**src/rtl/dl_reg_rr_arb_if.sv**
```systemverilog
// Write-port bundle for the shared round-robin register.
// The master side holds the requesters; the slave side is the arbiter and its register.
interface dl_reg_rr_arb_if #(
   parameter int NUM_REQ  = 4,
   parameter int NUM_BITS = 32
);
   localparam int IDX_W = $clog2(NUM_REQ);

   logic [NUM_REQ-1:0]          req;
   logic [NUM_REQ-1:0]          lock;
   logic [NUM_REQ*NUM_BITS-1:0] wdata;
   logic [NUM_REQ-1:0]          gnt;
   logic [NUM_BITS-1:0]         q;
   logic                        q_upd;
   logic [IDX_W-1:0]            q_src;

   modport master (
      output req, lock, wdata,
      input  gnt, q, q_upd, q_src
   );

   modport slave (
      input  req, lock, wdata,
      output gnt, q, q_upd, q_src
   );
endinterface

```
**src/rtl/dl_reg_rr_arb.sv**
```systemverilog
// Round-robin write arbiter in front of one shared register.
// One winner per cycle writes q at the next edge. A winner that also asserts lock
// may keep the port for up to MAX_HOLD consecutive grants.
module dl_reg_rr_arb #(
   parameter int                  NUM_REQ  = 4,
   parameter int                  NUM_BITS = 32,
   parameter logic [NUM_BITS-1:0] RST_VAL  = '0,
   parameter int                  MAX_HOLD = 4
) (
   input logic             clk,
   input logic             rst_n,
   dl_reg_rr_arb_if.slave  bus
);
   localparam int IDX_W = $clog2(NUM_REQ);
   localparam int HC_W  = $clog2(MAX_HOLD + 1);

   localparam logic [HC_W-1:0]  HOLD_MAX = HC_W'(MAX_HOLD);
   localparam logic [IDX_W-1:0] LAST_IDX = IDX_W'(NUM_REQ - 1);

   // Arbitration state
   logic [IDX_W-1:0]    ptr;
   logic [IDX_W-1:0]    owner;
   logic                locked;
   logic [HC_W-1:0]     hold_cnt;

   // Registered outputs
   logic [NUM_BITS-1:0] q_r;
   logic                q_upd_r;
   logic [IDX_W-1:0]    q_src_r;

   // Combinational selection
   logic                hold_case;
   logic                found;
   logic [IDX_W-1:0]    win;
   logic [IDX_W-1:0]    scan;
   logic [IDX_W-1:0]    ptr_nxt;
   logic [NUM_REQ-1:0]  gnt_c;

   // Select the winner: the locked owner while its burst lasts, otherwise the
   // first requester found scanning upward from ptr with wrap-around.
   always_comb begin
      // NOTE: every variable gets a default before any branch so no path leaves it
      // unassigned; a missing default here would infer a latch.
      hold_case = locked && bus.req[owner] && (hold_cnt < HOLD_MAX);
      found     = 1'b0;
      win       = ptr;
      scan      = ptr;
      if (hold_case) begin
         found = 1'b1;
         win   = owner;
      end else begin
         for (int i = 0; i < NUM_REQ; i++) begin
            scan = IDX_W'((int'(ptr) + i) % NUM_REQ);
            if (!found && bus.req[scan]) begin
               found = 1'b1;
               win   = scan;
            end
         end
      end
   end

   // One-hot grant, suppressed while reset is held.
   always_comb begin
      gnt_c = '0;
      if (rst_n && found) gnt_c[win] = 1'b1;
   end

   // The winner drops to lowest priority next cycle.
   assign ptr_nxt = (win == LAST_IDX) ? '0 : win + 1'b1;

   // Capture the winner's data and advance the arbitration state.
   always_ff @(posedge clk) begin
      // NOTE: sequential state uses non-blocking assignments only, and reset is
      // sampled on the clock edge (synchronous), so it lives inside this block.
      if (!rst_n) begin
         q_r      <= RST_VAL;
         q_upd_r  <= 1'b0;
         q_src_r  <= '0;
         ptr      <= '0;
         owner    <= '0;
         locked   <= 1'b0;
         hold_cnt <= '0;
      end else if (found) begin
         q_r      <= bus.wdata[int'(win)*NUM_BITS +: NUM_BITS];
         q_upd_r  <= 1'b1;
         q_src_r  <= win;
         ptr      <= ptr_nxt;
         owner    <= win;
         locked   <= bus.lock[win];
         hold_cnt <= hold_case ? hold_cnt + 1'b1 : HC_W'(1);
      end else begin
         q_upd_r  <= 1'b0;
         locked   <= 1'b0;
         hold_cnt <= '0;
      end
   end

   assign bus.gnt   = gnt_c;
   assign bus.q     = q_r;
   assign bus.q_upd = q_upd_r;
   assign bus.q_src = q_src_r;
endmodule

```
**src/flat_wrapper.sv**
```systemverilog
// flat-port wrapper written by rule: the top's interface ports become plain ports
module dl_reg_rr_arb_flat 
#(
   parameter int                  NUM_REQ  = 4,
   parameter int                  NUM_BITS = 32,
   parameter logic [NUM_BITS-1:0] RST_VAL  = '0,
   parameter int                  MAX_HOLD = 4
)
  (clk, rst_n, bus_req, bus_lock, bus_wdata, bus_gnt, bus_q, bus_q_upd, bus_q_src);
  dl_reg_rr_arb_if #(.NUM_REQ(NUM_REQ), .NUM_BITS(NUM_BITS)) bus_i ();
  input logic clk;
  input logic rst_n;
  input wire logic [$bits(bus_i.req)-1:0] bus_req;
  input wire logic [$bits(bus_i.lock)-1:0] bus_lock;
  input wire logic [$bits(bus_i.wdata)-1:0] bus_wdata;
  output wire logic [$bits(bus_i.gnt)-1:0] bus_gnt;
  output wire logic [$bits(bus_i.q)-1:0] bus_q;
  output wire logic [$bits(bus_i.q_upd)-1:0] bus_q_upd;
  output wire logic [$bits(bus_i.q_src)-1:0] bus_q_src;
  assign bus_i.req = bus_req;
  assign bus_i.lock = bus_lock;
  assign bus_i.wdata = bus_wdata;
  assign bus_gnt = bus_i.gnt;
  assign bus_q = bus_i.q;
  assign bus_q_upd = bus_i.q_upd;
  assign bus_q_src = bus_i.q_src;
  dl_reg_rr_arb #(.NUM_REQ(NUM_REQ), .NUM_BITS(NUM_BITS), .RST_VAL(RST_VAL), .MAX_HOLD(MAX_HOLD)) u_core (.clk(clk), .rst_n(rst_n), .bus(bus_i));
endmodule
```
**config.mk**
```make
export PLATFORM = asap7
export DESIGN_NAME = dl_reg_rr_arb_flat
export DESIGN_NICKNAME = d
export VERILOG_FILES = /design/src/rtl/dl_reg_rr_arb_if.sv /design/src/rtl/dl_reg_rr_arb.sv /design/src/flat_wrapper.sv
export SDC_FILE = /design/constraint.sdc
export NUM_CORES = 1
export LEC_CHECK = 0
export ABC_AREA = 0
export BUFFER_PORTS_ARGS = -buffer_cell BUFx3_ASAP7_75t_R
export CAP_MARGIN = 0
export CORE_ASPECT_RATIO = 2
export CORE_MARGIN = 0.5
export CORE_UTILIZATION = 35
export CORNER = TC
export DETAILED_ROUTE_END_ITERATION = 6
export GPL_ROUTABILITY_DRIVEN = 0
export PLACE_DENSITY = 0.76
export SLEW_MARGIN = 20
export SYNTH_ARGS = -nofsm -noshare
export SYNTH_HDL_FRONTEND = slang
export SYNTH_SLANG_ARGS = --single-unit
```
**constraint.sdc**
```tcl
# times in ps, capacitances in fF
create_clock -name clk -period 290 [get_ports clk]
set_input_delay 43.5 -clock clk [delete_from_list [all_inputs] [get_ports clk]]
set_output_delay 43.5 -clock clk [all_outputs]
set_load 2 [all_outputs]
```
==> qor.txt, run 1 <==
Measured slew at the worst slew-check pin: 83.37 ps
Fin cells: 703
Area of the multi-input gates: 29.06 um2
Vias in the first global route: 4356
Wire per inst: 1.863 um
Hold endpoint: u_core.bus.q[29]
Min Tclk post-route: 383.4 ps
Fin nets: 722
Hold Buf Count CTS: 0
Synth warnings: 1
Core footprint: 126.5 um2
Mapped Area: 45.13 um2
Slew Limit Fails: 0
N_diodes: 0
PwrDens: 21140 mW/mm2
Sequential Power Share: 20.9%
Post-Layout Inst Area: 72.01 um2
# H-tree levels: 2
Largest net degree at the start of global routing: 30
Leak: 67.88 nW
Max Clock Skew: 3.250 ps
Worst hold path depth: 3
Outcome: finished with violations
Clock transition at path regs: 27 ps
Mapped Avg Cell Area: 0.1243 um2
Die Width: 9.028 um
CTS Sinks: 41
Total congestion overflow: 0
Synthesized flop and latch total: 41
Setup WS post-layout: -93.43 ps
Total of max-cap violations: 0
DRT iter0 DRCs: 117
Clock latency on the worst-skew pair: 57 ps
Drt pass-1 iters: 4
Gr usage total: 10.29%
Final period util: 132.2%
Pre-CTS worst setup slack: -36.24 ps
Post-placement cell area: 65.68 um2
Post-DP HPWL: 918.3 um
Hold Crit Class: in -> reg
Synth-to-layout area growth: 59.58%
Int Pwr: 0.9891 mW
Max clock buf depth: 2
Die ar.: 154.0 um2
FILL cells: 651
Start point of the worst hold path: bus_wdata[93]
RSZ-0062 raised after global routing: yes
Failing checks: setup timing
Distinct cells, synth: 32
R2r worst-path depth: 12
Input/output buffers: 176
Max Clk Rate: 2608 MHz
Crit-path cells: AND2x2 > AO21x1 > AO22x2 > OR3x2 > BUFx6f > NAND2x2 > AND2x2 > BUFx3
Clock root cell: BUFx4
Worst r2r src: u_core.owner[0]
Top cell by count, worst path: AND2x2
Pwr Total: 1.522 mW
Die height: 17.06 um
Post-synth net total: 501
Share of cells above drive strength 1: 63.08%
Nature of the critical path endpoint: output port
Via count: 4497
Antenna-violating nets left: 0
CTS Buf Count: 5
Reg area: 11.96 um2
Worst vdd ir: 0.005317 V
Clock power frac: 6.6%
Reg-to-reg endpoint: u_core.bus.q[7]
Crit path kind: reg -> out
Seq/Total Area, Yosys: 26.49%
Critical-path maximum fanout: 4
Post-synthesis cell count: 363
R2R setup slack: -86 ps
Critical Path AT: 340 ps
Starting Density: 35.69%
Boundary pin count: 177
Final setup vio count: 40
Worst path max stage delay: 67 ps
Vias per inst: 6.397
CTS tree: done
Crit start category: register
Final hold vios: 0
Row count: 59
CP Data Required Time: 247 ps
DRC: 0
Psw: 0.5333 mW
Max stage delay cell, worst path: DFFHQNx1
WL final: 1.310 mm
Post-Place Cells: 665
First-pass GRT wire length: 2.002 mm
Sw Ratio: 35.03%
Fin util: 56.95%
Comb pwr share: 72.5%
Max-slew headroom: 73.95%
## power by group through the flow
stage | combinational, mW | clock (mW) | sequential (mW)
2_1_floorplan | 0.628 | 0 | 0.327
3_3_place_gp | 0.865 | 0 | 0.326
3_5_place_dp | 0.870 | 0 | 0.327
5_1_grt | 1.15 | 0.106 | 0.321
4_1_cts | 1.09 | 0.102 | 0.318
6_report | 1.10 | 0.101 | 0.318
## timing repair
item                                   4_1_cts  5_1_grt
gates cloned                                10        2
setup endpoints to repair                   39       40
setup buffers                               14        6
pin swaps                                   32       12
endpoints found under the hold margin        0        0
gates resized for setup                     49        3
## worst max-delay path: cells and delay by family, from the launching register on
family	cells	cell delay, ps
buf+inv	2	44
simple gates	4	112
flops	1	67
compound gates	2	57
## worst max path at each step
stage / start / to / slack (ps)
after floorplan: u_core.owner[0] / u_core.bus.q[15] / -40
after global placement: u_core.owner[0] / bus_gnt[1] / -33
after detailed placement: u_core.owner[0] / bus_gnt[1] / -36
after CTS: u_core.owner[0] / bus_gnt[1] / -90
after global routing: u_core.owner[0] / bus_gnt[2] / -100
final: u_core.owner[0] / bus_gnt[2] / -93
## layout make-up
cell class / instances / share of cell area [%]
timing repair buffer: 247 / 34.44
multi-input combinational: 244 / 40.35
sequential: 41 / 16.60
clock buffer: 7 / 0.9719
clock inverter: 1 / 0.1012
inverter: 45 / 2.754
tap: 118 / 4.778
## stage by stage
step	setup TNS [ps]	hold WS, ps
6_report	-2975	22.20
5_1_grt	-3275	22.05
4_1_cts	-2632	22.95
3_5_place_dp	-1123	66.76
3_3_place_gp	-989.1	66.97
2_1_floorplan	-1409	63.85
## logic make-up after synthesis
kind of cell | share of synthesized area, %
adders and majority gates | 0.2908
and+or+nand+nor | 22.07
buffers and inverters | 10.21
AOI/OAI and AO/OA | 40.23
xor gates and xnor gates | 0.7108
DFF | 26.49
## cells in the final DEF (no fill, tap or decap), drive strengths merged
cell / n
AO21: 19
AOI22: 2
AND3: 52
XNOR2: 1
OR4: 2
AO32: 2
BUF: 254
AO221: 51
NAND2: 5
OR2: 1
MAJ: 1
OA21: 30
XOR2: 1
OR3: 2
AO22: 5
AOI21: 1
DFFHQN: 41
AND2: 44
AND5: 1
OAI21: 1
INV: 46
NOR3: 1
AND4: 3
AO31: 19
## layer usage
metal,GRT usage (%),vias up,routed length [um]
M5,2.315,0,45
M6,0,0,0
M4,3.372,72,175
M3,21.82,352,634
M2,22.32,2290,454
M1,-,1783,-
M7,0,-,0
## state kept, by name, summed over array words and instances, names as in the netlist
register and count:
u_core.hold_cnt 3, u_core.bus.q 32, u_core.ptr 2, u_core.owner 2, u_core.bus.q_upd 1, u_core.locked 1
## cell usage after synthesis
cell	number	area share (%)
XNOR2x2	1	0.36
NAND2x2	1	0.32
OR3x2	1	0.23
INVx1	44	4.3
AND5x1	1	0.26
AO22x2	1	0.32
AO32x1	2	0.52
BUFx2	26	4.2
BUFx3	5	0.97
AO21x1	18	3.5
AND4x1	3	0.68
AO221x1	43	14
AO31x2	19	9.8
AO22x1	4	1.2
AO21x2	1	0.23
OR4x1	2	0.45
OR2x2	1	0.19
NOR3x1	1	0.36
AO221x2	8	2.8
OR3x1	1	0.19
AOI22x1	2	0.65
OAI21x1	1	0.26
NAND2x1	4	0.78
MAJx2	1	0.29
AND3x1	52	10
DFFHQNx1	41	26
OA21x2	30	6.8
AOI21x1	1	0.26
INVx2	1	0.13
XOR2x2	1	0.36
BUFx6f	2	0.65
AND2x2	44	8.5
(Power assumes the default switching activity.)
==> run 2, diff against run 1 <==
MAX_ROUTING_LAYER = M5   (was default)
==> run 2 against run 1 <==
The run still ends with setup timing unresolved. Maximum frequency is 1.0% higher. Clock power hardly changed. Wire length is 1.5% lower. Largest power group unchanged. Largest cell class unchanged. Hold slack better by 2.0 ps. Highest routed layer unchanged.
==> qor.txt, run 2 (synthesis gave the netlist of run 1 again) <==
Via count: 4447 (-1.1%)
M4 wire length: 158 um (-9.7%)
Max clock buf depth: 2 (unchanged)
Die ar.: 154.0 um2 (unchanged)
Synth-to-layout area growth: 58.51%
Start point of the worst hold path: bus_wdata[94]
Final setup vio count: 39 (-2.5%)
Crit path kind: reg -> out
Total congestion overflow: 0 (unchanged)
Min Tclk post-route: 379.6 ps (-3.870 ps)
Die height: 17.06 um (unchanged)
Final hold vios: 0 (unchanged)
Failing checks: setup timing
Crit start category: register
Core footprint: 126.5 um2 (unchanged)
Setup WS post-layout: -89.56 ps (+3.870 ps)
Input/output buffers: 176 (unchanged)
Critical-path maximum fanout: 5 (+1)
Leak: 67.24 nW (-0.95%)
Antenna-violating nets left: 0 (unchanged)
CTS tree: done
N_diodes: 0 (unchanged)
Max stage delay cell, worst path: DFFHQNx1
Clock transition at path regs: 26 ps (about the same)
Measured slew at the worst slew-check pin: 81.60 ps (-1.773 ps)
Largest net degree at the start of global routing: 25 (-17%)
Setup_tns: -2438 ps (+537.0 ps)
Vias in the first global route: 4433 (+1.8%)
DRC: 0 (unchanged)
Worst path max stage delay: 66 ps (about the same)
Worst r2r src: u_core.owner[0]
Row count: 59 (unchanged)
Gr usage total: 12.99% (+2.7 points)
Worst vdd ir: 0.004951 V (-6.9%)
Commonest non-fill, non-tap cell in the layout: BUFx3
Vias per inst: 6.272 (-1.9%)
RSZ-0062 raised after global routing: yes
Clock latency on the worst-skew pair: 57 ps (about the same)
Hold Crit Class: in -> reg
PwrDens: 20540 mW/mm2 (-2.9%)
First-pass GRT wire length: 1.957 mm (-2.2%)
Max reg flops: 32 (unchanged)
DR WL M3: 617 um (-2.7%)
Most frequent cells in the layout: BUFx3 (223), AND3x1 (51), INVx1 (44)
Outcome: finished with violations
Fin util: 56.57% (-0.38 points)
Post-DP HPWL: 913.8 um (-0.49%)
Slew Limit Fails: 0 (unchanged)
Wire per inst: 1.821 um (-2.3%)
Clock root cell: BUFx4
Crit-path cells: AND2x2 > AO21x1 > AO22x2 > OR3x2 > BUFx6f > NAND2x2 > AND2x4 > BUFx6f
Starting Density: 35.69% (unchanged)
CTS Sinks: 41 (unchanged)
WL final: 1.291 mm (-1.5%)
M2 wire length: 452 um (-0.44%)
Critical Path AT: 336 ps (-4 ps)
Total of max-cap violations: 0 (unchanged)
DRT iter0 DRCs: 155 (+32%)
Die Width: 9.028 um (unchanged)
Final period util: 130.9% (-1.3 points)
Top cell by count, worst path: BUFx6f
Worst Setup SP: u_core.owner[0]
Max Clock Skew: 3.543 ps (+0.2931 ps)
Fin nets: 728 (+0.83%)
Nature of the critical path endpoint: output port
CTS Buf Count: 5 (unchanged)
Boundary pin count: 177 (unchanged)
Share of cells above drive strength 1: 63.28% (+0.21 points)
Drt pass-1 iters: 4 (unchanged)
Max Clk Rate: 2635 MHz (+1.0%)
CP Data Required Time: 247 ps (about the same)
Max-slew headroom: 74.50% (+0.55 points)
# H-tree levels: 2 (unchanged)
run 2: cell count changes in the layout (fill, tap and decap cells not counted), sizes merged:
cell	previous run	this run
BUF	254	260
run 2: final timing paths:
path	to	slack [ps]	cells after the start
worst max-delay path	bus_gnt[2]	-90	8
worst min-delay path	u_core.bus.q[30]	24	3
worst max register to register	u_core.locked	-87	13
worst min register to register	u_core.hold_cnt[2]	66	2
run 2: cell type report:
class	instances	area, um2
tap	118	3.441
inverter	45	1.983
clock buffer	7	0.6998
clock inverter	1	0.07290
fill	625	54.92
multi-input combinational	244	29.16
sequential	41	11.96
timing repair buffer	253	24.22
run 2: critical path, delay by kind of cell (launching register included):
family,cells,cell delay [ps]
flops,1,66
buf+inv,2,40
simple gates,4,115
compound gates,2,57
run 2: metal layers:
| layer | global-route usage, % | part of all wire [%] | vias up |
|---|---|---|---|
| M2 | 21.64 | 35 | 2217 |
| M1 | - | - | 1794 |
| M3 | 20.71 | 48 | 354 |
| M7 | - | 0 | - |
| M4 | 3.040 | 12 | 82 |
| M5 | 3.024 | 4.9 | 0 |
| M6 | - | 0 | 0 |
run 2: repair_timing:
| item | CTS | global route |
|---|---|---|
| gates resized for setup | 23 | 18 |
| endpoints found under the setup margin | 39 | 39 |
| pin swaps | 10 | 13 |
| cloned | 4 | 3 |
| setup buffers | 16 | 16 |
| hold buffers | 0 | 0 |
run 2: power by group:
| group | switching (mW) | internal (mW) | total, mW |
|---|---|---|---|
| clock | 0.0593 | 0.0424 | 0.102 |
| combinational | 0.443 | 0.607 | 1.05 |
| sequential | 0.0220 | 0.296 | 0.318 |
run 2: stage by stage:
stage | area [um2] | std cells | hold slack, ps | setup slack (ps) | total power [mW]
6_report | 71.53 | 709 | 24.23 | -89.56 | 1.469
5_1_grt | 71.53 | 709 | 21.96 | -101.1 | 1.522
4_1_cts | 69.50 | 693 | 22.76 | -90.10 | 1.403
3_5_place_dp | 65.68 | 665 | 66.40 | -37.57 | 1.197
3_3_place_gp | 65.68 | 665 | 67.01 | -33.02 | 1.191
2_1_floorplan | 45.49 | 363 | 63.85 | -39.82 | 0.9549
==> run 3, diff against run 2 <==
PLACE_DENSITY = 0.74   (was 0.76)
clock period = 416 ps   (was 290 ps; I/O delays follow)
==> run 3 against run 2 <==
The run now ends clean. Sequential share of layout area increased by 1.9 points. Non-clock buffer count shrank 59. Combinational power decreased by 45%. Critical path depth is 1 lower. Flip-flop and latch count did not move. Design area is 10% lower. Die area unchanged. Cell count is 8.2% lower. Core utilization is 5.9 points lower. Hold slack gained 18 ps. Register-to-register slack improved by 140 ps. Highest routed layer unchanged.
==> qor.txt, run 3 (synthesis gave the netlist of run 1 again) <==
Hold Buf Count CTS: 0 (unchanged)
Clock root cell: BUFx4
Clock latency on the worst-skew pair: 57 ps (about the same)
Min Hold Slack: 42.27 ps (+18.04 ps)
Pwr Total: 0.8680 mW (-41%)
Buf+Inv Stages, Crit Path: 1 (-1)
Setup_tns: 0 ps (+2438 ps)
Boundary pin count: 177 (unchanged)
CTS Sinks: 41 (unchanged)
Post-DP HPWL: 917.7 um (+0.43%)
Wire per inst: 1.877 um (+3.1%)
Input/output buffers: 176 (unchanged)
Total congestion overflow: 0 (unchanged)
Gr usage total: 12.51% (-0.49 points)
FILL cells: 687 (+9.9%)
Post-Layout Inst Area: 64.12 um2 (-10%)
# H-tree levels: 2 (unchanged)
Antenna-violating nets left: 0 (unchanged)
Max stage delay cell, worst path: DFFHQNx1
Clock transition at path regs: 25 ps (about the same)
Pre-CTS worst setup slack: 41.46 ps (+79.03 ps)
Fin util: 50.71% (-5.9 points)
Nature of the critical path endpoint: output port
Measured slew at the worst slew-check pin: 133.9 ps (+52.34 ps)
CP Data Required Time: 354 ps (+107 ps)
Crit start category: register
Die height: 17.06 um (unchanged)
CTS tree: done
Worst vdd ir: 0.002994 V (-40%)
Die ar.: 154.0 um2 (unchanged)
Fin nets: 670 (-8.0%)
Starting Density: 35.69% (unchanged)
Final period util: 98.40%
Hold Crit Class: in -> reg
Synth-to-layout area growth: 42.10%
CP top delay family: simple AND/OR/NAND/NOR gates
DRT iter0 DRCs: 166 (+7.1%)
Vias in the first global route: 4081 (-7.9%)
WL final: 1.222 mm (-5.3%)
Row count: 59 (unchanged)
Setup WS post-layout: 6.663 ps (+96.22 ps)
CTS Buf Count: 5 (unchanged)
RSZ-0062 raised after global routing: yes
Top cell by count, worst path: AND2x2
Critical-path maximum fanout: 5 (unchanged)
N_diodes: 0 (unchanged)
PwrDens: 13540 mW/mm2 (-34%)
Vias per inst: 6.601 (+5.2%)
Min Tclk post-route: 409.3 ps
Die Width: 9.028 um (unchanged)
Max Clk Rate: 2443 MHz
Share of cells above drive strength 1: 58.72% (-4.6 points)
Via count: 4297 (-3.4%)
Crit-path cells: AND2x2 > AO21x2 > AO22x2 > OR3x2 > AND2x2 > AND2x2 > BUFx3
Post-Place Cells: 637 (-4.2%)
Core footprint: 126.5 um2 (unchanged)
Fin cells: 651 (-8.2%)
Largest net degree at the start of global routing: 35 (+40%)
Final setup vio count: 0 (-100%)
Max clock buf depth: 2 (unchanged)
Total of max-cap violations: 0 (unchanged)
Outcome: complete, no violations
Worst path max stage delay: 67 ps (about the same)
Post-placement cell area: 62.59 um2 (-4.7%)
Most frequent cells in the layout: BUFx3 (191), AND3x1 (52), INVx1 (44), AND2x2 (44), AO221x1 (43)
DRC: 0 (unchanged)
Max reg flops: 32 (unchanged)
Drt pass-1 iters: 4 (unchanged)
Leak: 55.45 nW (-18%)
First-pass GRT wire length: 1.872 mm (-4.3%)
Crit path kind: reg -> out
Critical Path AT: 347 ps (+11 ps)
Max Clock Skew: 3.621 ps (+0.07740 ps)
Final hold vios: 0 (unchanged)
Slew Limit Fails: 0 (unchanged)
Commonest non-fill, non-tap cell in the layout: BUFx3
Max-slew headroom: 58.15% (-16 points)
## run 3: cell types whose count changed in the layout (fill, tap and decap cells not counted), sizes merged
cell and delta:
BUF -59, NAND2 +1
## run 3: final timing paths
path | start | endpoint | slack (ps) | depth (start not counted)
worst max-delay path | u_core.owner[0] | bus_gnt[3] | 7 | 7
worst min register to register | u_core.hold_cnt[1] | u_core.hold_cnt[2] | 66 | 2
worst min-delay path | bus_lock[2] | u_core.locked | 42 | 3
worst max register to register | u_core.owner[0] | u_core.bus.q[11] | 52 | 9
## run 3: per-layer routing
metal  GRT usage [%]  wire [um]  up-vias
M2             22.26        452     2164
M3             18.55        546      377
M5             3.541         61        0
M7                 -          0        -
M4             2.653        161       76
M6                 -          0        0
M1                 -          -     1680
## run 3: layout make-up
class / instances / area, um2 / area share [%]
Multi-Input combinational cell: 245 / 28.71 / 44.77
Timing Repair Buffer: 194 / 17.26 / 26.92
Sequential cell: 41 / 11.96 / 18.64
Tap cell: 118 / 3.441 / 5.366
Inverter: 45 / 1.983 / 3.092
Clock buffer: 7 / 0.6998 / 1.091
Clock inverter: 1 / 0.07290 / 0.1137
## run 3: tightest hold or removal path: stages
cell    delay [ps]
BUFx3           14
AND4x1          13
OR3x1           25
## run 3: report_power, final
part | total (mW) | internal (mW) | switching, mW
Combinational | 0.576 | 0.304 | 0.273
Clock | 0.0694 | 0.0295 | 0.0399
Sequential | 0.222 | 0.206 | 0.0158
Total | 0.868 | 0.540 | 0.328
## run 3: repair_timing
action / in CTS / in global routing
gates cloned: 1 / 0
gates resized for setup: 1 / 5
setup endpoints to repair: 3 / 3
setup buffers: 2 / 3
pin swaps: 1 / 3
